`src/rtl/conv_pkg.sv`:
```
// Shared types and arithmetic for the convolution MAC accumulator.
// CONV_ACC_SAT_EN: when defined, sat_add clamps the sum to all ones on carry.
package conv_pkg;

  localparam int PROD_W        = 32;
  localparam int ACC_W_DEFAULT = 40;
  localparam int TAPS_DEFAULT  = 9;
  // Widest accumulator sat_add can serve; ACC_W must lie in PROD_W..ACC_MAX_W.
  localparam int ACC_MAX_W     = 64;

  typedef enum logic {
    ACC,
    HOLD
  } conv_acc_state_t;

  // Adds two values already confined to w bits; returns {carry, sum} with the
  // sum in the low w bits. Under CONV_ACC_SAT_EN the sum clamps to all ones.
  function automatic logic [ACC_MAX_W:0] sat_add(
    input logic [ACC_MAX_W-1:0] acc,
    input logic [ACC_MAX_W-1:0] prod,
    input int                   w
  );
    logic [ACC_MAX_W:0]   full;
    logic [ACC_MAX_W-1:0] mask;
    logic [ACC_MAX_W-1:0] sum;
    logic                 carry;
    full  = {1'b0, acc} + {1'b0, prod};
    mask  = (ACC_MAX_W'(1) << w) - ACC_MAX_W'(1);
    carry = |(full >> w);
    sum   = full[ACC_MAX_W-1:0] & mask;
`ifdef CONV_ACC_SAT_EN
    if (carry) sum = mask;
`else
    sum = sum;
`endif
    return {carry, sum};
  endfunction

endpackage

```
`src/rtl/conv_tap_counter.sv`:
```
// Modulo-TAPS counter; wrap flags the last count, where the next inc returns to 0.
module conv_tap_counter
  import conv_pkg::*;
#(
  parameter int TAPS = TAPS_DEFAULT
) (
  input  logic       clk,
  input  logic       rst_n,
  input  logic       inc,
  output logic [7:0] count,
  output logic       wrap
);

  assign wrap = (count == 8'(TAPS - 1));

  // NOTE: registers are written with <= so every flop samples pre-edge values.
  always_ff @(posedge clk or negedge rst_n) begin
    if (!rst_n) begin
      count <= 8'd0;
    end else if (inc) begin
      count <= wrap ? 8'd0 : count + 8'd1;
    end
  end

endmodule

```
`src/rtl/conv_mac_accum.sv`:
```
// Accumulates TAPS unsigned products into one output sample on a valid/ready port.
// CONV_ACC_SAT_EN: when defined, overflowing windows saturate to all ones.
module conv_mac_accum
  import conv_pkg::*;
#(
  parameter int TAPS  = TAPS_DEFAULT,
  parameter int ACC_W = ACC_W_DEFAULT
) (
  input  logic              clk,
  input  logic              rst_n,
  input  logic              in_valid,
  output logic              in_ready,
  input  logic [PROD_W-1:0] in_product,
  output logic              out_valid,
  input  logic              out_ready,
  output logic [ACC_W-1:0]  out_sum,
  output logic              out_ovf,
  output logic [7:0]        tap_idx
);

  logic [ACC_W-1:0]   acc;
  logic               ovf;
  logic               last;
  logic               in_xfer;
  logic               out_xfer;
  logic [ACC_MAX_W:0] add_res;
  logic [ACC_W-1:0]   sum_next;
  logic               carry;
  logic               unused_hi;
  conv_acc_state_t    state;

  // Only the completing tap waits for a stalled sample; earlier taps keep flowing.
  assign in_ready = !(out_valid && !out_ready && last);
  assign in_xfer  = in_valid && in_ready;
  assign out_xfer = out_valid && out_ready;

  assign add_res   = sat_add(ACC_MAX_W'(acc), ACC_MAX_W'(in_product), ACC_W);
  assign sum_next  = add_res[ACC_W-1:0];
  assign carry     = add_res[ACC_MAX_W];
  assign unused_hi = |(add_res[ACC_MAX_W-1:0] >> ACC_W);

  conv_tap_counter #(
    .TAPS (TAPS)
  ) u_tap_counter (
    .clk   (clk),
    .rst_n (rst_n),
    .inc   (in_xfer),
    .count (tap_idx),
    .wrap  (last)
  );

  always_ff @(posedge clk or negedge rst_n) begin
    if (!rst_n) begin
      acc       <= '0;
      ovf       <= 1'b0;
      out_valid <= 1'b0;
      out_sum   <= '0;
      out_ovf   <= 1'b0;
    end else begin
      if (in_xfer) begin
        if (last) begin
          out_sum   <= sum_next;
          out_ovf   <= ovf | carry;
          out_valid <= 1'b1;
          acc       <= '0;
          ovf       <= 1'b0;
        end else begin
          acc <= sum_next;
          ovf <= ovf | carry;
        end
      end
      // A completing tap in the same cycle reloads the sample with no gap.
      if (out_xfer && !(in_xfer && last)) out_valid <= 1'b0;
    end
  end

  always_ff @(posedge clk or negedge rst_n) begin
    if (!rst_n) begin
      state <= ACC;
    end else begin
      case (state)
        ACC:     if (out_valid && !out_ready && in_valid && last) state <= HOLD;
        HOLD:    if (out_ready) state <= ACC;
        default: state <= ACC;
      endcase
    end
  end

  // While held, the pending sample and the completing tap must both stay put.
  hold_stable: assert property (@(posedge clk) disable iff (!rst_n)
    (state == HOLD) |-> (out_valid && last));

endmodule

```
`config.mk`:
```
export PLATFORM = ihp-sg13g2
export DESIGN_NAME = conv_mac_accum
export DESIGN_NICKNAME = d
export VERILOG_FILES = /design/src/rtl/conv_pkg.sv /design/src/rtl/conv_tap_counter.sv /design/src/rtl/conv_mac_accum.sv
export SDC_FILE = /design/constraint.sdc
export NUM_CORES = 1
export LEC_CHECK = 0
export BUFFER_PORTS_ARGS = -buffer_cell sg13g2_buf_2
export CORE_MARGIN = 30
export CORE_UTILIZATION = 41
export DETAILED_ROUTE_END_ITERATION = 10
export SETUP_SLACK_MARGIN = 0.1
export SLEW_MARGIN = 10
export SYNTH_ARGS = -nofsm -noshare
export SYNTH_HDL_FRONTEND = slang
export SYNTH_SLANG_ARGS = --single-unit
```
`constraint.sdc`:
```
create_clock -name clk -period 4.8 [get_ports clk]
set_clock_uncertainty 0.2 [all_clocks]
set_input_delay 0.24 -clock clk [delete_from_list [all_inputs] [get_ports clk]]
set_output_delay 0.24 -clock clk [all_outputs]
set_load 0.1 [all_outputs]
```
## Yosys cells after proc, flatten, opt, wreduce, memory -nomap -nowiden

Cells that the tools add are included.

| word-level totals | value |
|---|---|
| register bits | 91 |
| output and inout port bits | 51 |
| logic and storage cells | 30 |

| operators by class | value |
|---|---|
| $add $sub $neg | 2 |
| eq/ne operators | 1 |
| multiplexer cells | 6 |
| bitwise logic cells | 1 |
| reduce and logical (&&, ||, !) cells | 14 |

Operators with widths:

| kind | count |
|---|---|
| $add A40 B32 Y41 | 1 |
| $mux W40 | 1 |
| $reduce_or A25 Y1 | 1 |
| $add A8 B1 Y8 const B | 1 |
| $eq A8 B4 Y1 const B | 1 |
| $mux W8 | 1 |
| $logic_and A1 B1 Y1 | 6 |
| $mux W1 | 4 |
| $reduce_and A2 Y1 | 2 |
| $reduce_bool A2 Y1 | 2 |
| $logic_not A1 Y1 | 3 |
| $or A1 B1 Y1 | 1 |

## Logic depth before layout (Yosys ltp)

Gate-level depths: netlist of run 1.

| logic depth | value |
|---|---|
| depth after elaboration | 10 |
| depth in mapped cells | 14 |
| gate-level depth less buffers | 10 |

## Modules after synthesis

From an unflattened synthesis of run 1, not the netlist that was laid out.

| second synthesis, totals | value |
|---|---|
| cells, all modules | 827 |
| area total of the unflattened synthesis | 11,860.2 µm² |

Modules (own cells, without submodules):

| module | instances | cells each | area each (µm²) | seq. area each (µm²) |
|---|---|---|---|---|
| conv_mac_accum | 1 | 797 | 11,210.6 | 4,066.1 |
| conv_tap_counter | 1 | 30 | 649.6 | 391.9 |

## Worst setup path before layout of run 1

No wires, ideal clock.

| path | value |
|---|---|
| path type | register to register |
| start point | reg u_tap_counter.count[0] |
| end point | reg out_sum[0] |
| library setup time | 0.128 ns |
| data arrival time | 2.108 ns |
| path slack | 2.364 ns |
| cell stages (with the launch flop) | 13 |
| buffers on the path | 6 |
| period minus slack after synthesis | 2.436 ns |
| cells stage by stage | dfrbpq_1 > buf_1 > nor2_1 > nand4_1 > buf_1 > or2_1 > and2_1 > buf_1 > nand2b_1 > buf_1 > buf_1 > buf_1 > o21ai_1 |

| on the way | value |
|---|---|
| cells in the longest elaborated chain, start to end | 5 |

RTL lines:

| what | RTL line | source |
|---|---|---|
| start, declared | conv_tap_counter.sv:10 | `output logic [7:0] count,` |
| start signal, assigned | conv_tap_counter.sv:21 | `count <= wrap ? 8'd0 : count + 8'd1;` |
| $eq A8 B4 Y1 | conv_tap_counter.sv:14 | `assign wrap = (count == 8'(TAPS - 1));` |
| $logic_and A1 B1 Y1 | conv_mac_accum.sv:33 | `assign in_ready = !(out_valid && !out_ready && last);` |
| $logic_not A1 Y1 | conv_mac_accum.sv:33 |  |
| net in_ready | conv_mac_accum.sv:12 | `output logic in_ready,` |
| $logic_and A1 B1 Y1 | conv_mac_accum.sv:34 | `assign in_xfer = in_valid && in_ready;` |
| $reduce_and A2 Y1 (no source line) | n/a |  |
| end signal, assigned | conv_mac_accum.sv:62 | `out_sum <= sum_next;` |
| end, declared | conv_mac_accum.sv:16 | `output logic [ACC_W-1:0] out_sum,` |

The timed path passes the listed nets, and every way through them passes these cells.
A chain may end at the register's enable or synchronous reset.

## Final worst setup path of run 1

| path | value |
|---|---|
| start point | in in_product[0] |
| end point | reg acc[30] |

| on the way | value |
|---|---|
| cells in the longest elaborated chain, start to end | 2 |

RTL lines:

| what | RTL line | source |
|---|---|---|
| start, declared | conv_mac_accum.sv:13 | `input logic [PROD_W-1:0] in_product,` |
| $add A40 B32 Y41 | conv_pkg.sv:27 | `full = {1'b0, acc} + {1'b0, prod};` |
| $mux W40 | conv_mac_accum.sv:61 | `if (last) begin` |
| end signal, assigned | conv_mac_accum.sv:68 | `acc <= sum_next;` |
| end, declared | conv_mac_accum.sv:21 | `logic [ACC_W-1:0] acc;` |

No other way between the ends.

==> flow_metrics.tcl, run 1 <==
set metrics [dict create \
    drc 0 \
    hpwlAfterDp_mm 18.9 \
    violations "max-fanout violations" \
    synthDistinctLibCells 38 \
    clock_sinks 91 \
    die_x_um 230 \
    syn_to_final_growth_pct 10.0 \
    postCtsSetupBuffers 0 \
    die_y_um 230 \
    portBuffers 86 \
    cts_tree "done" \
    vias 5551 \
    synth_warnings 1 \
    worstHoldPathType "primary input to flip-flop" \
    final_layout_size_suffix_gt1_share_pct 14.1 \
    avgRoutedWirePerCell_um 26.3 \
    nNetsFinal 929 \
    synth.cell_area_um2 11800 \
    drv_fanout 1 \
    clk_path_buf_depth 2 \
    fin_setup_tns_ps 0 \
    fin_crit_sh_pct 54.4 \
    rsz0062_at_grt "no" \
    slew_headroom_pct 84.6 \
    design.die.area_um2 52700 \
    drt_iter0_markers 287 \
    drt_first_pass_iters 5 \
    clock_latency_ps 300 \
    dp_cells 870 \
    cts_made_buffers 17 \
    start_util_pct 42.0 \
    io_pins 87 \
    nWellTaps 0 \
    ant_nets 0 \
    peakVddDrop_mv 3.79 \
    hold_violations 0 \
    final_cells 896 \
    grt_usage_pct 6.03 \
    grt_start_max_net_pins 17 \
    fillerInstances 1734 \
    syn_nets 847 \
    path_max_fanout 6 \
    worstMarginPinSlew_ps 387 \
    viasPerCell 6.20 \
    overflow 0 \
    rows 44 \
    regArea_um2 4460 \
    setup_viol 0 \
    drv_cap 0 \
    antenna_found_initial 0 \
    status "complete, but fails checks" \
    postSynthAreaPerCell_um2 14.5 \
    clk_pin_slew_ps 30 \
    fmax_ghz 0.383 \
    powerDensity_nw_per_um2 324 \
    htree_levels 4 \
    synthFlopType "dfrbpq_1" \
    cp.required_ps 4770 \
    placedInstanceArea_um2 12100 \
    crit_type "primary input to flip-flop" \
    netlist_instances 811 \
    insertedDiodeCount 0 \
    final-max-slew-violation-count 0 \
    final_area_um2 13000 \
    post-route-min-period_ps 2610 \
    worstPathArrival_ps 2580 \
    final_core_util_pct 46.2 \
    totalWireLength_mm 23.5 \
    multi_input_area_um2 6360 \
    ys_ff_latch 91 \
    core_region_area_um2 28100 \
    leakage_uw 1.01 \
    grt_pass1_vias 5672 \
    cp-start-kind "primary input" \
    endpoint_kind "flip-flop" \
    place_congestion 0.511 \
    seq_area_frac_synth_pct 37.8 \
    grt_pass1_wl_mm 36.4 \
    cts-root-buf "buf_8" \
]
## what timing repair did
item,CTS,global route
hold buffers,4,0
setup endpoints to repair,0,0
endpoints found under the hold margin,8,0
resized for setup,0,0
## power by group
part,switching [uW],internal [uW]
Sequential,171,1430
Clock,244,502
Combinational,1260,592
## cells in the final DEF (no fill, tap or decap), types with 3 or more instances in the layout
master         count
nand2b_1           5
inv_1             33
a21oi_1           28
nand2_1          105
buf_2             86
or2_1             17
a22oi_1           12
nor3_1            26
nor4_2             5
a221oi_1          19
mux2_1            10
and3_1             4
nor2_2             3
dlygate4sd3_1      4
nand3_1           24
nand4_1           13
xnor2_1           63
xor2_1            28
o21ai_1          114
nand3b_1          16
buf_1             54
a21oi_2            8
dfrbpq_1          91
and2_1            24
or3_1              5
nor2b_1            7
nor2_1            38
a21o_1            25
buf_16            16
and2_2             3
## worst max-delay path, stage by stage
cell	delay [ps]
dlygate4sd3_1	340
buf_2	100
a22oi_1	90
o21ai_1	230
a21oi_2	160
o21ai_1	280
nand4_1	300
a22oi_1	400
a21oi_2	150
xor2_1	130
nand3b_1	110
o21ai_1	50
## registers in the layout, summed over array words and instances, names as in the netlist
signal	cells
out_sum	40
acc	40
out_ovf	1
u_tap_counter.count	8
ovf	1
out_valid	1
## cell usage after synthesis, types with 7 or more instances
master      n  share of area, %
a21oi_2     8              0.98
nand2_1   105               6.5
buf_8       7               1.4
a221oi_1   19               2.3
nor2_1     38               2.3
or2_1      17               1.3
a21oi_1    28               2.2
mux2_1     10               1.5
a22oi_1    12               1.1
nand4_1    13               1.2
o21ai_1   114               8.8
nor2b_1     7              0.54
and2_1     24               1.8
inv_1      28               1.3
dfrbpq_1   91                38
xnor2_1    63               7.8
a21o_1     25               2.7
nor3_1     26               2.0
xor2_1     28               3.4
buf_2       8              0.62
buf_1      59               3.6
nand3b_1   16               1.7
nand3_1    24               1.8
## kinds of logic (layout without fill, tap and decap cells)
group | Yosys count | count (layout) | synth area share (%)
muxes | 10 | 10 | 1.54
xor gates and xnor gates | 91 | 91 | 11.2
DFF | 91 | 91 | 37.8
buffers and inverters | 109 | 194 | 8.32
and+or+nand+nor | 303 | 303 | 23.0
AOI/OAI and AO/OA | 207 | 207 | 18.2
## worst paths after layout
kind                       depth (start not counted)  slack, ps      startpoint          end
max in group asynchronous                          6       3010           rst_n  out_sum[17]
max                                               12       2190   in_product[0]      acc[30]
min                                                4         50  in_product[15]      acc[15]
min reg2reg                                        2         80     out_sum[28]  out_sum[28]
min in group asynchronous                          2        310           rst_n  out_sum[10]
max reg2reg                                       10       2320          acc[0]      acc[30]
## per-stage QoR
stage          hold WS [ps]  setup slack (ps)  total power (uW)
6_report               47.0              2190              4210
5_1_grt                27.3              2020              4450
4_1_cts                14.2              2200              4240
3_5_place_dp           74.6              2250              3480
3_3_place_gp           70.0              2330              3460
2_1_floorplan          61.6              2360              3160
## per-layer routing
layer	track usage [%]	wire (um)	vias up	part of all wire, %
Metal1	-	-	2989	-
Metal2	14.2	12100	2488	51
Metal3	10.2	11000	74	47
Metal4	0.0754	428	0	1.8
Metal5	0	0	-	0
## layout make-up
cell class	instances	share of cell area [%]
Multi-Input combinational cell	611	49.0
Sequential cell	91	34.3
Timing Repair Buffer	144	9.53
Clock buffer	17	5.77
Inverter	28	1.17
Clock inverter	5	0.210
Note: power is estimated with default switching activity, not from simulation.
==> run 2: changes to the inputs <==
- clock period: 4.8 -> 2.3 ns (I/O delays scaled with it)
==> flow_metrics.tcl, run 2 (synthesized netlist as in run 1, its figures left out) <==
set metrics [dict create \
    start_util_pct 42.0 \
    avgRoutedWirePerCell_um 25.5 \
    switchingPower_uw 3630 \
    path_max_fanout 6 \
    reg2reg_from "acc[10]" \
    vias 5984 \
    hpwlAfterDp_mm 19.5 \
    leakage_uw 0.964 \
    antenna_found_initial 0 \
    drv_fanout 1 \
    worstPathArrival_ps 2100 \
    viasPerCell 6.09 \
    worstHoldPathType "primary input to flip-flop" \
    whs_path_depth 4 \
    clk_pin_slew_ps 30 \
    totalWireLength_mm 25.0 \
    nWellTaps 0 \
    layout_commonest_cell "o21ai_1" \
    io_pins 87 \
    p_seq_share_pct 36.8 \
    swShare_pct 39.7 \
    clk_path_buf_depth 2 \
    critPathMostFrequentCell "nand4_1" \
    fin_setup_tns_ps 0 \
    die_y_um 230 \
    startpoint "in_product[12]" \
    grt_pass1_vias 6009 \
    violations "max-fanout violations" \
    overflow 0 \
    nNetsFinal 1005 \
    status "complete, but fails checks" \
    drt_first_pass_iters 4 \
    design.die.area_um2 52700 \
    drt_iter0_markers 264 \
    setup_viol 0 \
    ff2ff_path_depth 13 \
    clockPowerShare_pct 17.7 \
    post-route-min-period_ps 2130 \
    critical_path.max_stage_delay_ps 380 \
    top_regs "acc (40), out_sum (40), u_tap_counter.count (8)" \
    ant_nets 0 \
    r2r-end "acc[29]" \
    powerDensity_nw_per_um2 654 \
    crit_type "primary input to flip-flop" \
    cts_made_buffers 17 \
    rsz0062_at_grt "yes" \
    pwr-share-comb_pct 45.4 \
    final_cell_mix "114 x o21ai_1, 105 x nand2_1, 101 x buf_1" \
    final_layout_size_suffix_gt1_share_pct 16.4 \
    crit_family "buffers and inverters" \
    final-max-slew-violation-count 0 \
    htree_levels 4 \
    drv_cap 0 \
    fmax_ghz 0.469 \
    hold_violations 0 \
    crit_cells 15 \
    cp.required_ps 2270 \
    clock_sinks 91 \
    worstPathCellList "dlygate4sd3_1 > buf_2 > nand2_1 > nand4_1 > buf_1 > nor4_2 > o21ai_1 > buf_1 > nand4_1 > nand4_1 > buf_4 > a221oi_1 > o21ai_1 > a21o_1 > a22oi_1" \
    p_int_uw 5500 \
    cp-start-kind "primary input" \
    grt_start_max_net_pins 17 \
    place_congestion 0.509 \
    crit_end "acc[29]" \
    core_region_area_um2 28100 \
    clock_latency_ps 310 \
    drc 0 \
    portBuffers 86 \
    grt_usage_pct 6.35 \
    hold_slack_ps 35.5 \
    cts-root-buf "buf_8" \
    insertedDiodeCount 0 \
    peakVddDrop_mv 11.8 \
    worstMarginPinSlew_ps 336 \
    power.total_uw 9130 \
    rows 44 \
    endpoint_kind "flip-flop" \
    grt_pass1_wl_mm 38.5 \
    cp_slowest_cell "dlygate4sd3_1" \
    cts_tree "done" \
    slew_headroom_pct 86.6 \
    fin_crit_sh_pct 92.7 \
    r2r_setup_slack_ps 230 \
    die_x_um 230 \
    syn_to_final_growth_pct 18.3 \
    cp_num_buf_inv 5 \
]
run 2: final cells by class:
class / count / area (um2)
fillers: 1666 / 14100
repair buffers: 220 / 2070
flip-flops and latches: 91 / 4480
inverters: 28 / 152
multi-input cells: 611 / 6410
clock inverters: 5 / 27.2
clock buffers: 27 / 822
run 2: how the worst min path moves through the flow:
| stage | start | end |
|---|---|---|
| floorplan | rst_n | acc[0] |
| global placement | out_sum[33] | out_sum[33] |
| detailed placement | out_sum[6] | out_sum[6] |
| CTS | in_product[5] | acc[5] |
| global route | in_product[5] | acc[5] |
| finish | in_product[0] | acc[0] |
run 2: layer usage:
layer	GRT usage (%)	wire length, um	part of all wire, %
Metal5	0	0	0
Metal4	0.0838	658	2.6
Metal3	10.8	11500	46
Metal2	14.9	12900	51
run 2: metrics by stage:
stage	worst slack (ps)	utilization, %	cells	instance area, um2
after detailed placement	52.4	44.0	894	12400
after global routing	30.9	49.7	982	14000
after floorplan	117	-	811	11800
after CTS	104	48.6	955	13700
final	168	49.7	982	14000
after global placement	107	44.0	894	12400
run 2: repair_timing:
item,CTS,global route
setup endpoints to repair,10,60
setup buffers,1,27
hold buffers,28,0
endpoints found under the hold margin,43,0
pin swaps,1,19
resized for setup,0,20
run 2: worst reg2reg max path, stage by stage (launching register included):
cell and delay [ps]:
dfrbpq_2 220, a22oi_1 120, nand4_1 160, buf_1 110, nor4_2 80, o21ai_1 130, buf_1 110, nand4_1 50
nand4_1 110, buf_4 120, a221oi_1 210, o21ai_1 120, a21o_1 120, a22oi_1 70
run 2: power by group through the flow:
stage	logic (uW)	registers [uW]	clock network, uW
2_1_floorplan	2330	4280	0
3_3_place_gp	3940	3370	0
3_5_place_dp	3980	3370	0
4_1_cts	4030	3360	1650
5_1_grt	4510	3430	1720
6_report	4150	3360	1620
==> run 3: changes to the inputs <==
- clock period: 2.3 -> 2.4 ns (I/O delays scaled with it)
==> flow_metrics.tcl, run 3 (synthesized netlist as in run 1, its figures left out) <==
set metrics [dict create \
    cp_num_buf_inv 3 \
    clock_latency_ps 310 \
    insertedDiodeCount 0 \
    setup_viol 0 \
    final-max-slew-violation-count 0 \
    nNetsFinal 973 \
    p_int_uw 5160 \
    fmax_ghz 0.460 \
    post-route-min-period_ps 2170 \
    syn_to_final_growth_pct 15.4 \
    cp.required_ps 2390 \
    crit_family "compound AO/OA/AOI/OAI gates" \
    die_y_um 230 \
    viasPerCell 6.07 \
    drc 0 \
    swShare_pct 39.8 \
    io_pins 87 \
    top_regs "acc (40), out_sum (40), u_tap_counter.count (8)" \
    clock_sinks 91 \
    cts_made_buffers 17 \
    core_region_area_um2 28100 \
    drt_iter0_markers 265 \
    drv_fanout 1 \
    fillerInstances 1683 \
    worstHoldPathType "primary input to flip-flop" \
    worstMarginPinSlew_ps 293 \
    worstPathCellList "dlygate4sd3_1 > buf_2 > a22oi_1 > o21ai_1 > buf_2 > a21oi_2 > o21ai_1 > a21o_2 > a21o_1 > a21oi_2 > nor3_1 > o21ai_1 > mux2_1" \
    fin_setup_tns_ps 0 \
    clk_path_buf_depth 2 \
    slew_headroom_pct 88.3 \
    clk_pin_slew_ps 30 \
    grt_usage_pct 6.25 \
    endpoint_kind "flip-flop" \
    overflow 0 \
    totalWireLength_mm 24.2 \
    path_max_fanout 8 \
    critical_path.max_stage_delay_ps 350 \
    grt_start_max_net_pins 17 \
    ant_nets 0 \
    final_core_util_pct 48.4 \
    nWellTaps 0 \
    crit_type "primary input to flip-flop" \
    final_layout_size_suffix_gt1_share_pct 14.6 \
    htree_levels 4 \
    rows 44 \
    clockPowerShare_pct 18.1 \
    grt_pass1_vias 5887 \
    pwr-share-comb_pct 44.3 \
    portBuffers 86 \
    status "complete, but fails checks" \
    powerDensity_nw_per_um2 630 \
    design.die.area_um2 52700 \
    cts_tree "done" \
    peakVddDrop_mv 14.6 \
    grt_pass1_wl_mm 38.0 \
    drv_cap 0 \
    leakage_uw 0.983 \
    hpwlAfterDp_mm 19.1 \
    rsz0062_at_grt "yes" \
    critPathMostFrequentCell "o21ai_1" \
    violations "max-fanout violations" \
    worstPathArrival_ps 2170 \
    cp_slowest_cell "dlygate4sd3_1" \
    drt_first_pass_iters 4 \
    layout_commonest_cell "o21ai_1" \
    place_congestion 0.509 \
    fin_crit_sh_pct 90.6 \
    hold_violations 0 \
    antenna_found_initial 0 \
    p_seq_share_pct 37.6 \
    start_util_pct 42.0 \
    die_x_um 230 \
    cp-start-kind "primary input" \
    switchingPower_uw 3410 \
    avgRoutedWirePerCell_um 25.5 \
    final_cell_mix "114 x o21ai_1, 105 x nand2_1, 93 x buf_2" \
    vias 5761 \
    cts-root-buf "buf_8" \
]
-- run 3: cell count changes in the layout (fill, tap and decap cells not counted), moves of 2 or more --
cell,delta
buf_8,-2
buf_1,-25
nor3_2,-3
nor3_1,+3
dfrbpq_1,+8
buf_2,-5
dfrbpq_2,-8
-- run 3: final cells by class --
cell class	count	area, um2	share of cell area, %
clock inverter	5	27.2	0.200
timing repair buffer	188	1790	13.1
sequential	91	4460	32.8
inverter	28	152	1.12
multi-input combinational	611	6370	46.8
clock buffer	26	815	5.99
-- run 3: path summary, 6_finish.rpt --
kind | start | end | slack, ps | cells past startpoint
setup / recovery | in_product[0] | acc[38] | 230 | 13
hold / removal | in_product[9] | out_sum[9] | 20 | 4
setup reg to reg | acc[10] | acc[38] | 230 | 10
hold reg to reg | out_sum[2] | out_sum[2] | 80 | 2
max in group asynchronous | rst_n | acc[29] | 1230 | 4
min in group asynchronous | rst_n | out_sum[8] | 220 | 2
-- run 3: power groups by stage --
| stage | sequential [uW] | clock [uW] | combinational (uW) |
|---|---|---|---|
| floorplan | 4090 | 0 | 2240 |
| global placement | 3230 | 0 | 3730 |
| detailed placement | 3240 | 0 | 3750 |
| CTS | 3230 | 1580 | 3800 |
| global route | 3290 | 1650 | 4150 |
| finish | 3220 | 1550 | 3800 |
-- run 3: timing repair --
action,CTS,global route
hold buffers,27,0
gates resized for setup,0,2
setup endpoints to repair,0,40
setup buffers,0,7
hold endpoints to repair,43,0
-- run 3: routing by layer --
| layer | wire length (um) | vias to the layer above | GRT usage, % |
|---|---|---|---|
| Metal1 | - | 3102 | - |
| Metal2 | 12400 | 2583 | 14.8 |
| Metal3 | 11300 | 76 | 10.6 |
| Metal4 | 461 | 0 | 0 |
| Metal5 | 0 | - | 0 |
-- run 3: worst min-delay path, stage by stage --
cell and delay (ps):
buf_2 90, xor2_1 120, xor2_1 90, o21ai_1 60
-- run 3: through the flow --
step	cell area, um2	total power [uW]	setup slack (ps)	cells	hold WS (ps)
after global routing	13600	9080	86.1	949	23.2
final	13600	8580	227	949	19.6
after CTS	13500	8600	119	942	8.71
after floorplan	11800	6330	102	811	17.0
after global placement	12300	6960	242	884	71.8
after detailed placement	12300	6990	143	884	74.3
